`src/rtl/psg_pkg.sv`:
```
// Shared definitions for the PSG output stage: attenuation code width, the
// silent code and the one-step slew helper used by the attenuation ramp.
package psg_pkg;

    localparam int unsigned ATTEN_BITS   = 4;
    localparam int unsigned ATTEN_LEVELS = 1 << ATTEN_BITS;

    typedef logic [ATTEN_BITS-1:0] atten_t;

    localparam atten_t ATTEN_SILENT = atten_t'(15);

    // Move one code toward the target; holds when already there, so it can never overshoot.
    function automatic atten_t step_toward(input atten_t cur, input atten_t target);
        atten_t nxt;
        nxt = cur;
        if (cur < target) begin
            nxt = cur + atten_t'(1);
        end else if (cur > target) begin
            nxt = cur - atten_t'(1);
        end
        return nxt;
    endfunction

endpackage

```
`src/rtl/attenuation_lut.sv`:
```
// Combinational 2 dB-step volume table. Code 0 is full scale, codes 1..14 are
// full scale * 10^(-k/10) truncated (never below 1), code 15 or a low
// waveform bit gives silence. The table is built at elaboration time.
module attenuation_lut
    import psg_pkg::*;
#(
    parameter int unsigned VOLUME_BITS = 14
) (
    input  logic                   in,
    input  logic [ATTEN_BITS-1:0]  control,
    output logic [VOLUME_BITS-1:0] out
);

    localparam logic [VOLUME_BITS-1:0] MaxVol = {VOLUME_BITS{1'b1}};

    // Elaboration-time only: evaluates the dB curve for one table entry.
    function automatic logic [VOLUME_BITS-1:0] level_value(input int k);
        real r;
        int  v;
        r = real'(MaxVol) * (10.0 ** (-real'(k) / 10.0));
        v = $rtoi(r);
        if (v < 1) begin
            v = 1;
        end
        return VOLUME_BITS'(v);
    endfunction

    logic [VOLUME_BITS-1:0] level_table [ATTEN_LEVELS];

    for (genvar k = 0; k < ATTEN_LEVELS; k++) begin : g_table
        localparam logic [VOLUME_BITS-1:0] Level =
            (k == 0)                     ? MaxVol :
            (k == int'(ATTEN_SILENT))    ? '0     : level_value(k);
        assign level_table[k] = Level;
    end

    // Gate the table entry with the waveform bit.
    always_comb begin
        out = '0;
        if (in) begin
            out = level_table[control];
        end
    end

endmodule

```
`src/rtl/attenuation_mixer.sv`:
```
// Time-multiplexed attenuator/mixer. One shared volume LUT visits a channel
// per cycle; the per-channel levels are summed into one sample per frame.
// Each channel's attenuation optionally slews one step per ramp tick toward
// its programmed target to avoid zipper noise.
module attenuation_mixer
    import psg_pkg::*;
#(
    parameter int unsigned CHANNELS    = 4,
    parameter int unsigned VOLUME_BITS = 14,
    parameter int unsigned RAMP_PERIOD = 64
) (
    input  logic                                   clk,
    input  logic                                   rst_n,
    input  logic [CHANNELS-1:0]                    in,
    input  logic [ATTEN_BITS*CHANNELS-1:0]         control,
    input  logic                                   ramp_en,
    output logic [ATTEN_BITS*CHANNELS-1:0]         atten,
    output logic [VOLUME_BITS+$clog2(CHANNELS)-1:0] out,
    output logic                                   out_valid
);

    localparam int unsigned ChBits  = $clog2(CHANNELS);
    localparam int unsigned SumBits = VOLUME_BITS + ChBits;
    localparam int unsigned PreBits = (RAMP_PERIOD > 1) ? $clog2(RAMP_PERIOD) : 1;

    localparam logic [ChBits-1:0]  LastCh  = ChBits'(CHANNELS - 1);
    localparam logic [PreBits-1:0] LastPre = PreBits'(RAMP_PERIOD - 1);

    logic [ChBits-1:0]      ch;
    logic [SumBits-1:0]     acc;
    logic [PreBits-1:0]     prescaler;
    atten_t                 atten_reg  [CHANNELS];
    atten_t                 atten_next [CHANNELS];

    logic                   sel_in;
    atten_t                 sel_atten;
    logic [VOLUME_BITS-1:0] level;
    logic [SumBits-1:0]     frame_sum;
    logic                   tick;

    // Select the channel currently owning the shared LUT.
    always_comb begin
        sel_in    = in[ch];
        sel_atten = atten_reg[ch];
    end

    attenuation_lut #(
        .VOLUME_BITS (VOLUME_BITS)
    ) u_lut (
        .in      (sel_in),
        .control (sel_atten),
        .out     (level)
    );

    // Channel 0 starts a fresh frame; later channels add onto the running sum.
    always_comb begin
        frame_sum = SumBits'(level);
        if (ch != '0) begin
            frame_sum = acc + SumBits'(level);
        end
    end

    // Channel pointer, accumulator and the per-frame output register.
    always_ff @(posedge clk) begin
        if (!rst_n) begin
            ch        <= '0;
            acc       <= '0;
            out       <= '0;
            out_valid <= 1'b0;
        end else begin
            acc       <= frame_sum;
            out_valid <= 1'b0;
            if (ch == LastCh) begin
                ch        <= '0;
                out       <= frame_sum;
                out_valid <= 1'b1;
            end else begin
                ch <= ch + ChBits'(1);
            end
        end
    end

    assign tick = (prescaler == LastPre);

    // Free-running ramp prescaler; it keeps counting even when ramping is off.
    always_ff @(posedge clk) begin
        if (!rst_n) begin
            prescaler <= '0;
        end else if (tick) begin
            prescaler <= '0;
        end else begin
            prescaler <= prescaler + PreBits'(1);
        end
    end

    // Next attenuation: follow the target directly, or slew one step per tick.
    always_comb begin
        for (int c = 0; c < CHANNELS; c++) begin
            atten_next[c] = atten_reg[c];
            if (!ramp_en) begin
                atten_next[c] = control[c*ATTEN_BITS +: ATTEN_BITS];
            end else if (tick) begin
                atten_next[c] = step_toward(atten_reg[c],
                                            control[c*ATTEN_BITS +: ATTEN_BITS]);
            end
        end
    end

    // Per-channel attenuation registers; reset to silent.
    always_ff @(posedge clk) begin
        if (!rst_n) begin
            for (int c = 0; c < CHANNELS; c++) begin
                atten_reg[c] <= ATTEN_SILENT;
            end
        end else begin
            for (int c = 0; c < CHANNELS; c++) begin
                atten_reg[c] <= atten_next[c];
            end
        end
    end

    // Pack the current attenuation for observation.
    always_comb begin
        atten = '0;
        for (int c = 0; c < CHANNELS; c++) begin
            atten[c*ATTEN_BITS +: ATTEN_BITS] = atten_reg[c];
        end
    end

endmodule

```
`config.mk`:
```
export PLATFORM = asap7
export DESIGN_NAME = attenuation_mixer
export DESIGN_NICKNAME = d
export VERILOG_FILES = /design/src/rtl/psg_pkg.sv /design/src/rtl/attenuation_lut.sv /design/src/rtl/attenuation_mixer.sv
export SDC_FILE = /design/constraint.sdc
export NUM_CORES = 1
export LEC_CHECK = 0
export ABC_AREA = 0
export CORE_UTILIZATION = 58
export CORNER = BC
export DETAILED_ROUTE_END_ITERATION = 12
export DONT_BUFFER_PORTS = 1
export PLACE_DENSITY_LB_ADDON = 0.05
export SLEW_MARGIN = 20
export SYNTH_ARGS = -nofsm -noshare
export SYNTH_HDL_FRONTEND = slang
export SYNTH_SLANG_ARGS = --single-unit
```
`constraint.sdc`:
```
# times in ps, capacitances in fF
create_clock -name clk -period 360 [get_ports clk]
set_clock_uncertainty 10 [all_clocks]
set_input_delay 18 -clock clk [delete_from_list [all_inputs] [get_ports clk]]
set_output_delay 18 -clock clk [all_outputs]
set_load 5 [all_outputs]
```
**After elaboration in Yosys (flattened, before gate mapping)**

Memories as Yosys holds them, arrays and structs flattened. A register that Yosys moved wholly into a read port is not among the register bits.
Cells that the tools add are included.

- Bits in read-only memories: 224
- Flip-flop bits (word level): 41
- Memories: 2
- Output and inout port bits: 33
- Bits in writable memories: 16

- Reduce and logical (&&, ||, !) cells: 3
- Bitwise operators: 6
- $add $sub $neg: 11
- Mux-type cells: 30
- Eq/ne operators: 2
- Magnitude comparators: 10

Memory list:

| memory | words | bits a word | read ports | clocked after Yosys merged registers in | wr ports | line | source |
|---|---|---|---|---|---|---|---|
| (no name shown) | 16 | 14 | 1 | 0 | 0 | attenuation_lut.sv:41 | `out = level_table[control];` |
| atten_reg | 4 | 4 | 5 | 1 | 4 | attenuation_mixer.sv:32 | `atten_t atten_reg [CHANNELS];` |

Operator list:

| cell | number |
|---|---|
| $mux 4 | 20 |
| $mux 14 | 3 |
| $add 16x14->16 | 1 |
| $add 4x1->4 const B | 4 |
| $gt 4x4->1 | 4 |
| $lt 4x4->1 | 4 |
| $mux 16 | 1 |
| $sub 4x1->4 const B | 4 |
| $add 6x1->6 const B | 1 |
| $eq 6x6->1 const B | 1 |
| $ge 5x5->1 const B | 1 |
| $not 4->5 | 1 |
| $mux 1 | 4 |
| $or 1x1->1 | 4 |
| $reduce_or 2->1 | 2 |
| $lt 2x3->1 const B | 1 |
| $add 2x1->2 const B | 1 |
| $bmux 1 s2 | 1 |
| $eq 2x2->1 const B | 1 |
| $mux 2 | 1 |
| $reduce_bool 2->1 | 1 |
| $not 1->1 | 1 |

**Depth between registers and ports, before layout**

Gate-level depths: netlist of run 1.

- Depth in word-level cells: 7
- Gate-level depth with buffers: 15
- Depth with buffers taken out: 12

**Modules after synthesis**

A second synthesis of run 1 with hierarchy kept.

- Cells, all modules: 571
- Area, all modules: 67.666 um^2

Modules (own cells, without submodules):

| module | area an instance (um^2) | seq. area each (um^2) | cells each | instances |
|---|---|---|---|---|
| attenuation_mixer | 61.382 | 16.621 | 509 | 1 |
| attenuation_lut | 6.284 | 0.000 | 62 | 1 |

**Worst setup path before layout of run 1**

No wires, ideal clock.

- Path kind: reg2reg
- Start: register ch[1]
- End: register out[9]
- Cell stages (with the launch flop): 15
- Data required time: 335.1 ps
- Buffers on the path: 3
- Slack: -15.6 ps
- Setup time: 14.9 ps
- Data arrival time: 350.7 ps
- Period minus slack after synthesis: 375.6 ps
- Cell sequence: DFFHQNx1 -> INVx3 -> BUFx12f -> BUFx12f -> AOI211x1 -> OA211x2 -> AO32x1 -> AND3x1 -> OR4x1 -> OR5x1 -> OA211x2 -> BUFx6f -> NAND2x1 -> OR5x1 -> AND5x1

- Word-level cells in the longest chain between the ends: 5
- Elaborated cells on any way between the ends: 7
- Those cells by class: add/sub (1); eq/ne (1); mux (4); reduce/logical (1)

Ends and longest elaborated chain:

| element | line | source |
|---|---|---|
| from (decl) | attenuation_mixer.sv:29 | `logic [ChBits-1:0] ch;` |
| from (signal assigned) | attenuation_mixer.sv:78 | `ch <= ch + ChBits'(1);` |
| $bmux 1 s2 | attenuation_mixer.sv:43 | `sel_in = in[ch];` |
| $mux 1 (implied by the code) | attenuation_mixer.sv:43 |  |
| $mux 14 | attenuation_lut.sv:40 | `if (in) begin` |
| $add 16x14->16 | attenuation_mixer.sv:59 | `frame_sum = acc + SumBits'(level);` |
| $mux 16 | attenuation_mixer.sv:58 | `if (ch != '0) begin` |
| to (signal assigned) | attenuation_mixer.sv:75 | `out <= frame_sum;` |
| to (decl) | attenuation_mixer.sv:18 | `output logic [VOLUME_BITS+$clog2(CHANNELS)-1:0] out,` |

Parallel ways exist; a longest one is shown, timed or not. The select of a mux whose other input is x is not followed.
A chain may end at the register's enable or synchronous reset.

**Worst setup path after layout of run 1**

- Start: register ch[1]
- End: register acc[14]

- Word-level cells in the longest chain between the ends: 5
- Elaborated cells on any way between the ends: 6
- Those cells by class: add/sub (1); mux (4); reduce/logical (1)

Ends and longest elaborated chain:

| element | line | source |
|---|---|---|
| $bmux 1 s2 | attenuation_mixer.sv:43 |  |
| $mux 1 (implied by the code) | attenuation_mixer.sv:43 |  |
| $mux 14 | attenuation_lut.sv:40 |  |
| $add 16x14->16 | attenuation_mixer.sv:59 |  |
| $mux 16 * | attenuation_mixer.sv:58 |  |
| to (signal assigned) | attenuation_mixer.sv:71 | `acc <= frame_sum;` |
| to (decl) | attenuation_mixer.sv:30 | `logic [SumBits-1:0] acc;` |

Every way passes the cells marked *; elsewhere a longest branch is shown, timed or not. The select of a mux whose other input is x is not followed.

==> impl_metrics.tcl, run 1 <==
set metrics [dict create \
    status "finished with violations" \
    violations "negative setup slack" \
    power.density_nw_per_um2 11400 \
    io_pins 56 \
    r2r_cells 13 \
    async_flop_share 0 \
    synthFlopType "DFFHQNx1" \
    finalSetupTns_ps -107 \
    fmax_ghz 2.70 \
    hold_slack_ps 3.97 \
    area_growth_pct 21.0 \
    stdcell_count 864 \
    synth_area_sq_um 78.1 \
    rows 42 \
    initial_core_util 0.596 \
    hpwl_um 1310 \
    crit_path_start_kind "register" \
    track_usage 0.117 \
    worstSetupEndpoint "acc[14]$_SDFF_PN0_" \
    synth_top_area_frac 0.213 \
    syn-num-nets 662 \
    avgSynthCellArea_sq_um 0.124 \
    drt_pass1_iterations 4 \
    p_leak_uw 0.0667 \
    overflow 0 \
    grt_max_degree 62 \
    avgViaCountPerCell 7.26 \
    placedCellCount 771 \
    setup_violations 18 \
    drc 0 \
    port_buffers 0 \
    synth_seq_cells 57 \
    synth_warnings 1 \
    placedInstanceArea_sq_um 85.8 \
    synth_top_cell_by_area "DFFHQNx1" \
    grt_pass1_vias 5875 \
    ys_seq_area_frac 0.213 \
    cp.required_ps 389 \
    tightestPinTransition_ps 166 \
    h-tree-depth 3 \
    min_path_type "in -> reg" \
    clock_latency_ps 48 \
    slew_headroom 0.481 \
    gp_congestion 0.620 \
    path_class "reg -> reg" \
    first_iter_violations 97 \
    ctsRootBufferMaster "BUFx4" \
    period_share 1.03 \
    rsz0062_at_grt "true" \
    critPathArrivalTime_ps 400 \
    synthTopCellsByArea "DFFHQNx1 (21%), XNOR2x2 (9.2%), OA211x2 (5.8%), AND2x2 (5.2%), AO21x1 (4.7%)" \
    vdd_drop_max_v 0.00482 \
    end_kind "register" \
    die_area_sq_um 185 \
    wl_m2_um 591 \
    clk_pin_slew_worst_paths_ps 17 \
    finalHoldViolCount 0 \
    coreArea_sq_um 131 \
    period_minus_slack_ps 371 \
    drive_above_1_share 0.524 \
    synth_common_cells "INVx1 (78), DFFHQNx1 (57), AND2x2 (46), XNOR2x2 (45), AO21x1 (42)" \
    die_w_um 13.6 \
    critPathLaunch "ch[1]$_SDFF_PP0_" \
    synthCells 631 \
    crit_fanout 18 \
    r2r_end "acc[14]$_SDFF_PN0_" \
    clock_sinks 57 \
    r2r_slack_ps -11 \
    synth_xor_xnor_area_share 0.111 \
    wl_m3_um 930 \
    cts_tree "done" \
    wl_per_cell_um 1.98 \
    fillerInstances 683 \
    wl_m4_um 146 \
    synth_comb_area_leader "compound AO/OA/AOI/OAI gates" \
    nets 806 \
    stdcell_area_sq_um 94.5 \
    ff_latch_area_sq_um 16.7 \
    die_h_um 13.6 \
    synth_cell_types 42 \
    num_antenna_cells 0 \
    drv_cap 0 \
    grt_first_pass_wirelength_um 2740 \
    slew_violations 0 \
    worst_slack_ps -11.0 \
    drtAntennaViolNets 0 \
    wirelength_um 1710 \
    r2r_start "ch[1]$_SDFF_PP0_" \
    yosys.area_share.simple 0.235 \
    synth_compound_area_frac 0.301 \
    multi_input_area_sq_um 55.9 \
    synth_most_common_cell "INVx1" \
    dr_total_vias 6273 \
    cts.path.max_buffers 2 \
    synth_fa_ha_area_frac 0.0595 \
    cts_made_buffers 9 \
]
## metrics by stage
step	total power [uW]	utilization	worst slack, ps
global placement	805	0.655	-5.53
detailed placement	808	0.655	-8.77
finish	1080	0.721	-11.0
floorplan	716	-	-3.47
global route	1110	0.721	-15.9
CTS	1070	0.715	-6.32
## critical path: stages, from the launching register on
cell and delay, ps:
DFFHQNx2 54, INVx4 22, AO211x2 34, BUFx3 17, NAND2x1 9, BUFx3 17
OA211x2 31, OA21x2 19, MAJx2 21, AO221x1 27, AO221x1 27, AO21x2 25
XNOR2x2 24, AND3x1 17
## power breakdown
part	switching [uW]	internal, uW	leakage [uW]
sequential	20.7	271	0.00893
combinational	264	292	0.0560
clock	105	129	0.00173
## layout make-up
class                   instances  share of cell area
clock inverters                 4             0.00386
inverters                      80              0.0377
well taps                      84              0.0259
repair buffers                162               0.147
clock buffers                  12              0.0181
flip-flops and latches         57               0.176
multi-input cells             465               0.591
## kinds of logic (layout without fill, tap and decap cells)
family	Yosys count	after routing
simple gates	193	193
compound gates	186	187
buf+inv	110	258
flops	57	57
xor+xnor	54	54
fa+ha+maj	31	31
## routing by layer
layer | global-route usage | part of all wire
M2 | 0.225 | 0.35
M3 | 0.269 | 0.54
M4 | 0.0409 | 0.085
M5 | 0.0248 | 0.025
M6 | 0 | 0
M7 | 0 | 0
## placed cells by master, fill, tap and decap left out, types with 3 or more instances in the layout
cell / n
AOI21x1: 10
NOR2x1: 13
OAI21x1: 16
AND3x1: 17
AND2x4: 7
BUFx4: 9
XNOR2x2: 45
AND2x2: 42
OR3x1: 20
OR5x1: 6
MAJx2: 23
DFFHQNx1: 55
NAND2x1: 36
INVx1: 78
AND4x1: 11
AND5x1: 7
FAx1: 8
AO32x1: 5
BUFx3: 89
AOI22x1: 5
AO221x1: 7
OA211x2: 39
OA21x2: 25
NOR3x1: 4
AO21x1: 41
AO211x2: 16
OA31x2: 3
XOR2x2: 9
AOI211x1: 11
NAND3x1: 3
BUFx6f: 10
OR4x1: 14
BUFx2: 62
OR2x2: 8
## how the worst min path moves through the flow
stage | startpoint | end | slack [ps] | cells past startpoint
floorplan | rst_n | acc[5]$_SDFF_PN0_ | 17 | 2
global placement | rst_n | atten_reg[1][2]$_SDFFE_PN1P_ | 9 | 1
detailed placement | rst_n | atten_reg[1][1]$_SDFFE_PN1P_ | 10 | 1
CTS | ramp_en | atten_reg[0][3]$_SDFFE_PN1P_ | 1 | 5
global route | ramp_en | atten_reg[0][3]$_SDFFE_PN1P_ | 3 | 5
finish | ramp_en | atten_reg[0][3]$_SDFFE_PN1P_ | 4 | 5
## timing repair
item | 4_1_cts | 5_1_grt
pin swaps | 17 | 8
resized for setup | 10 | 3
hold endpoints to repair | 57 | 0
gates cloned | 1 | 1
setup buffers | 8 | 5
hold buffers | 62 | 0
endpoints found under the setup margin | 13 | 23
No activity file was read; power rests on OpenSTA's default activity.
==> run 2: changes to the inputs <==
--- a/config.mk
+++ b/config.mk
@@ -6,12 +6,14 @@
 export NUM_CORES = 1
 export LEC_CHECK = 0
 export ABC_AREA = 0
+export CORE_ASPECT_RATIO = 0.75
 export CORE_UTILIZATION = 58
 export CORNER = BC
 export DETAILED_ROUTE_END_ITERATION = 12
 export DONT_BUFFER_PORTS = 1
 export PLACE_DENSITY_LB_ADDON = 0.05
-export SLEW_MARGIN = 20
 export SYNTH_ARGS = -nofsm -noshare
 export SYNTH_HDL_FRONTEND = slang
+export SYNTH_HIERARCHICAL = 1
+export SYNTH_MINIMUM_KEEP_SIZE = 0
 export SYNTH_SLANG_ARGS = --single-unit
==> run 2 against run 1 <==
Net effect: the flow finishes with violations (negative hold slack, negative setup slack); clock-buffer cell count up 1; cell count down 3.7%; clock power down 10%; via count down 10%; flip-flop and latch count unchanged; non-clock buffer count up 45; area after synthesis down 13%; global-route usage up 0.052 points; largest cell class unchanged; maximum frequency down 13%.
==> impl_metrics.tcl, run 2 <==
set metrics [dict create \
    status "finished with violations" \
    violations "negative hold slack, negative setup slack" \
    finalHoldViolCount 15 \
    clkPwrFrac 0.220 \
    num_antenna_cells 0 \
    die_w_um 14.5 \
    clk_pin_slew_worst_paths_ps 17 \
    first_iter_violations 91 \
    h-tree-depth 3 \
    wirelength_um 1500 \
    wl_m2_um 597 \
    crit_top_cell "OA21x2" \
    cts.path.max_buffers 2 \
    die_h_um 11.4 \
    hold_path_depth 1 \
    wl_per_cell_um 1.81 \
    worst_slack_ps -67.6 \
    cp.required_ps 388 \
    fillerInstances 636 \
    drt_pass1_iterations 4 \
    synthTopCellsByArea "DFFHQNx1 (25%), XNOR2x2 (8.5%), NAND2x1 (6.3%), AND2x2 (5.4%), AO21x1 (5.4%)" \
    period_share 1.19 \
    drc 0 \
    internal_power_uw 637 \
    drtAntennaViolNets 0 \
    critical_path.max_stage_delay_ps 48 \
    coreArea_sq_um 114 \
    path_class "reg -> reg" \
    synth_most_common_cell "INVx1" \
    wl_m3_um 689 \
    synth_common_cells "INVx1 (78), DFFHQNx1 (57), NAND2x1 (49), AND2x2 (42), AO21x1 (42)" \
    synth_cell_types 40 \
    netSwitchingPower_uw 318 \
    grt_pass1_vias 5333 \
    vdd_drop_max_v 0.00324 \
    synth_warnings 33 \
    crit_chain "BUFx6f > NAND2x1 > OA211x2 > AO21x2 > BUFx6f > XNOR2x2 > OA21x2 > OA21x2 > AND2x4 > FAx1 > INVx1 > FAx1 > INVx1 > MAJx2 > MAJx2 > AO21x2 > AO21x1 > XNOR2x2 > AND3x1 > OA21x2" \
    hold_path_end "acc[14]$_SDFF_PN0_" \
    critPathArrivalTime_ps 456 \
    drv_cap 0 \
    power.density_nw_per_um2 11200 \
    grt_max_degree 51 \
    tightestPinTransition_ps 131 \
    ctsRootBufferMaster "BUFx4" \
    synth_top_area_frac 0.246 \
    crit_path_start_kind "register" \
    hold_slack_ps -29.0 \
    post-place-ws_ps -75.1 \
    sw_frac_of_total 0.333 \
    rows 34 \
    avgSynthCellArea_sq_um 0.119 \
    grt_first_pass_wirelength_um 2490 \
    clock_latency_ps 47 \
    p_leak_uw 0.0637 \
    placedCellCount 686 \
    stdcell_count 832 \
    cts_made_buffers 9 \
    r2r_end "acc[13]$_SDFF_PN0_" \
    dr_total_vias 5642 \
    syn-num-nets 599 \
    setup_violations 26 \
    track_usage 0.117 \
    wl_m4_um 172 \
    fmax_ghz 2.34 \
    r2r_cells 20 \
    avgViaCountPerCell 6.78 \
    end_kind "register" \
    synth_top_cell_by_area "DFFHQNx1" \
    initial_core_util 0.593 \
    io_pins 56 \
    synth_area_sq_um 67.7 \
    worstHoldStart "rst_n" \
    crit_path_top_delay_cell "DFFHQNx1" \
    crit_fanout 5 \
    overflow 0 \
    gp_congestion 0.580 \
    synthFlopType "DFFHQNx1" \
    seq_power_share 0.299 \
    ys_seq_area_frac 0.246 \
    r2r_slack_ps -68 \
    die_area_sq_um 164 \
    clock_sinks 57 \
    port_buffers 0 \
    layout_commonest_cell "BUFx2" \
    async_flop_share 0 \
    slew_violations 0 \
    rsz0062_at_grt "true" \
    slew_headroom 0.592 \
    synth_seq_cells 57 \
    min_path_type "in -> reg" \
    layout_common_cells "BUFx2 (126), BUFx3 (79), INVx1 (75)" \
    nets 787 \
    synthCells 571 \
    hpwl_um 1040 \
    drive_above_1_share 0.555 \
    holdBufCountCts 123 \
    period_minus_slack_ps 428 \
    cts_tree "done" \
    power_frac_comb 0.481 \
    critPathLaunch "ch[0]$_SDFF_PP0_" \
    area_growth_pct 26.2 \
    r2r_start "ch[0]$_SDFF_PP0_" \
]
run 2: cell types whose count changed after synthesis, sizes merged, moves of 7 or more:
cell    change
AND4       -10
MAJ        -10
OR4        -10
XOR2        +7
OA21       +10
NAND2      +11
AO211      -14
AO22        +9
NOR2        +8
OA211      -15
AOI211     -11
run 2: cell type report:
class,instances,area (sq um),area share
tap,68,1.98,0.0232
clock inverter,3,0.248,0.00290
timing repair buffer,207,16.5,0.193
inverter,80,3.59,0.0420
clock buffer,13,1.57,0.0184
sequential,57,16.6,0.195
multi-input combinational,404,45.0,0.526
run 2: kinds of logic after synthesis:
group                    Yosys count  share of synthesized area
AND/OR/NAND/NOR                  176                      0.235
AO/OA/AOI/OAI                    155                      0.255
XOR/XNOR                          55                      0.131
adder cells (fa/ha/maj)           18                     0.0403
buffers and inverters            110                     0.0931
flip-flops                        57                      0.246
run 2: stage by stage:
step	TNS, ps	util	power [uW]	instance area [sq um]
after detailed placement	-1189	0.649	707	73.9
final	-1165	0.749	955	85.4
after global placement	-1131	0.649	704	73.9
after CTS	-1088	0.748	950	85.3
after floorplan	-1457	-	640	67.9
after global routing	-1441	0.749	983	85.4
run 2: worst max-delay path: cells and delay by family (launching register included):
family / cells / cell delay [ps]
compound gates: 7 / 133
xor+xnor: 2 / 44
buf+inv: 4 / 58
flops: 1 / 48
fa+ha+maj: 4 / 84
simple gates: 3 / 39
run 2: how the worst max path moves through the flow:
stage / end / slack (ps) / depth (start not counted)
after floorplan: acc[13]$_SDFF_PN0_ / -97 / 21
after global placement: acc[13]$_SDFF_PN0_ / -71 / 20
after global routing: acc[13]$_SDFF_PN0_ / -79 / 20
final: acc[13]$_SDFF_PN0_ / -68 / 20
after CTS: acc[13]$_SDFF_PN0_ / -64 / 20
after detailed placement: acc[13]$_SDFF_PN0_ / -75 / 20
run 2: what timing repair did:
action / in CTS / in global routing
gates cloned: 2 / 0
endpoints found under the setup margin: 26 / 28
resized for setup: 2 / 2
setup buffers: 5 / 2
endpoints found under the hold margin: 57 / 17
pin swaps: 6 / 8
run 2: power groups by stage:
| stage | combinational, uW | clock (uW) | sequential (uW) |
|---|---|---|---|
| global placement | 411 | 0 | 293 |
| global route | 477 | 219 | 286 |
| detailed placement | 414 | 0 | 293 |
| finish | 460 | 210 | 285 |
| floorplan | 344 | 0 | 296 |
| CTS | 454 | 211 | 285 |
run 2: metal layers:
| layer | part of all wire | track usage |
|---|---|---|
| M7 | 0 | 0 |
| M6 | 0 | 0 |
| M5 | 0.030 | 0.0246 |
| M4 | 0.11 | 0.0451 |
| M3 | 0.46 | 0.227 |
| M2 | 0.40 | 0.273 |
==> run 3: changes to the inputs <==
--- a/config.mk
+++ b/config.mk
@@ -6,7 +6,7 @@
 export NUM_CORES = 1
 export LEC_CHECK = 0
 export ABC_AREA = 0
-export CORE_ASPECT_RATIO = 0.75
+export CORE_ASPECT_RATIO = 1.75
 export CORE_UTILIZATION = 58
 export CORNER = BC
 export DETAILED_ROUTE_END_ITERATION = 12
@@ -17,3 +17,4 @@
 export SYNTH_HIERARCHICAL = 1
 export SYNTH_MINIMUM_KEEP_SIZE = 0
 export SYNTH_SLANG_ARGS = --single-unit
+export TNS_END_PERCENT = 20
==> run 3 against run 2 <==
Net effect: the flow still finishes with violations (negative hold slack, negative setup slack); clock power up 17%; cell count up 5.0%; wire length up 1.3%; largest cell class unchanged; highest routed layer unchanged.
==> impl_metrics.tcl, run 3 (synthesized netlist as in run 2, its figures left out) <==
set metrics [dict create \
    drive_above_1_share 0.556 \
    grt_pass1_vias 5512 \
    rsz0062_at_grt "true" \
    avgViaCountPerCell 6.32 \
    overflow 0 \
    cts.path.max_buffers 2 \
    setup_violations 26 \
    first_iter_violations 106 \
    hold_path_end "acc[11]$_SDFF_PN0_" \
    wl_per_cell_um 1.74 \
    critPathLaunch "ch[0]$_SDFF_PP0_" \
    holdBufCountCts 126 \
    io_pins 56 \
    placedInstanceArea_sq_um 75.2 \
    layout_commonest_cell "BUFx2" \
    gp_congestion 0.590 \
    initial_core_util 0.595 \
    wirelength_um 1520 \
    grt_first_pass_wirelength_um 2410 \
    fmax_ghz 2.37 \
    min_path_type "in -> reg" \
    port_buffers 0 \
    hold_slack_ps -36.1 \
    die_w_um 10.2 \
    hold_path_depth 1 \
    r2r_end "acc[11]$_SDFF_PN0_" \
    clk_pin_slew_worst_paths_ps 16 \
    r2r_slack_ps -62 \
    area_growth_pct 28.9 \
    h-tree-depth 3 \
    r2r_cells 20 \
    die_h_um 16.3 \
    slew_violations 0 \
    track_usage 0.116 \
    critPathArrivalTime_ps 451 \
    num_antenna_cells 0 \
    stdcell_area_sq_um 87.2 \
    dr_total_vias 5524 \
    post-place-ws_ps -70.3 \
    finalHoldViolCount 17 \
    grt_max_degree 51 \
    coreArea_sq_um 114 \
    drtAntennaViolNets 0 \
    power.density_nw_per_um2 11400 \
    crit_fanout 4 \
    nets 793 \
    layout_common_cells "BUFx2 (126), BUFx3 (85), INVx1 (76)" \
    tightestPinTransition_ps 129 \
    placedCellCount 726 \
    period_share 1.17 \
    period_minus_slack_ps 422 \
    p_leak_uw 0.0645 \
    rows 52 \
    vdd_drop_max_v 0.00330 \
    cp.required_ps 389 \
    die_area_sq_um 166 \
    drt_pass1_iterations 4 \
    stdcell_count 874 \
    slew_headroom 0.596 \
    cts_tree "done" \
    cts_made_buffers 9 \
    worstHoldStart "rst_n" \
    fin_util 0.767 \
    crit_path_start_kind "register" \
    clock_sinks 57 \
    worst_slack_ps -61.6 \
    violations "negative hold slack, negative setup slack" \
    hpwl_um 1120 \
    path_class "reg -> reg" \
    r2r_start "ch[0]$_SDFF_PP0_" \
    clock_latency_ps 48 \
    ctsRootBufferMaster "BUFx4" \
    status "finished with violations" \
    end_kind "register" \
    drc 0 \
    drv_cap 0 \
]
-- run 3: cell type report --
class | count | area (sq um)
clock buffers | 14 | 2.06
clock inverters | 2 | 0.146
fillers | 628 | 26.5
inverters | 80 | 3.57
multi-input cells | 404 | 44.9
flip-flops and latches | 57 | 16.6
well taps | 104 | 3.03
repair buffers | 213 | 16.9
-- run 3: report_power, final --
| part | internal, uW | switching (uW) |
|---|---|---|
| logic | 259 | 202 |
| clock network | 149 | 96.9 |
| registers | 268 | 17.4 |
| total | 676 | 317 |
-- run 3: critical path: stages, from the launching register on --
cell and delay [ps]:
DFFHQNx1 46, BUFx3 17, NAND2x1 5, OA211x2 25, AO21x2 21, BUFx6f 15
XNOR2x2 19, OA21x2 17, OA21x2 14, AND2x4 15, FAx1 19, INVx1 15
FAx1 22, INVx1 11, MAJx2 21, MAJx2 21, AO21x2 22, OAI21x1 13
XOR2x2 28, AND3x1 19, OA21x2 17
-- run 3: metrics by stage --
step | total power (uW) | setup TNS (ps)
final | 993 | -1065
after global routing | 1020 | -1323
after CTS | 988 | -1015
after detailed placement | 711 | -1246
after global placement | 706 | -1112
after floorplan | 640 | -1568
-- run 3: how the worst max path moves through the flow --
stage,end,slack [ps],depth (start not counted)
3_5_place_dp,acc[13]$_SDFF_PN0_,-70,20
2_1_floorplan,acc[13]$_SDFF_PN0_,-99,21
6_report,acc[11]$_SDFF_PN0_,-62,20
5_1_grt,acc[13]$_SDFF_PN0_,-74,20
4_1_cts,acc[11]$_SDFF_PN0_,-59,20
3_3_place_gp,acc[13]$_SDFF_PN0_,-64,20
-- run 3: per-layer routing --
| metal | up-vias | track usage | wire length [um] | part of all wire |
|---|---|---|---|---|
| M1 | 2276 | - | - | - |
| M5 | 0 | 0.0329 | 46 | 0.030 |
| M3 | 243 | 0.299 | 921 | 0.60 |
| M6 | 0 | 0 | 0 | 0 |
| M2 | 2965 | 0.179 | 440 | 0.29 |
| M7 | - | 0 | 0 | 0 |
| M4 | 40 | 0.0371 | 116 | 0.076 |
-- run 3: timing repair --
action,4_1_cts,5_1_grt
setup endpoints to repair,26,28
setup buffers,4,2
cloned,0,0
pin swaps,16,3
gates resized for setup,1,2
endpoints found under the hold margin,57,17
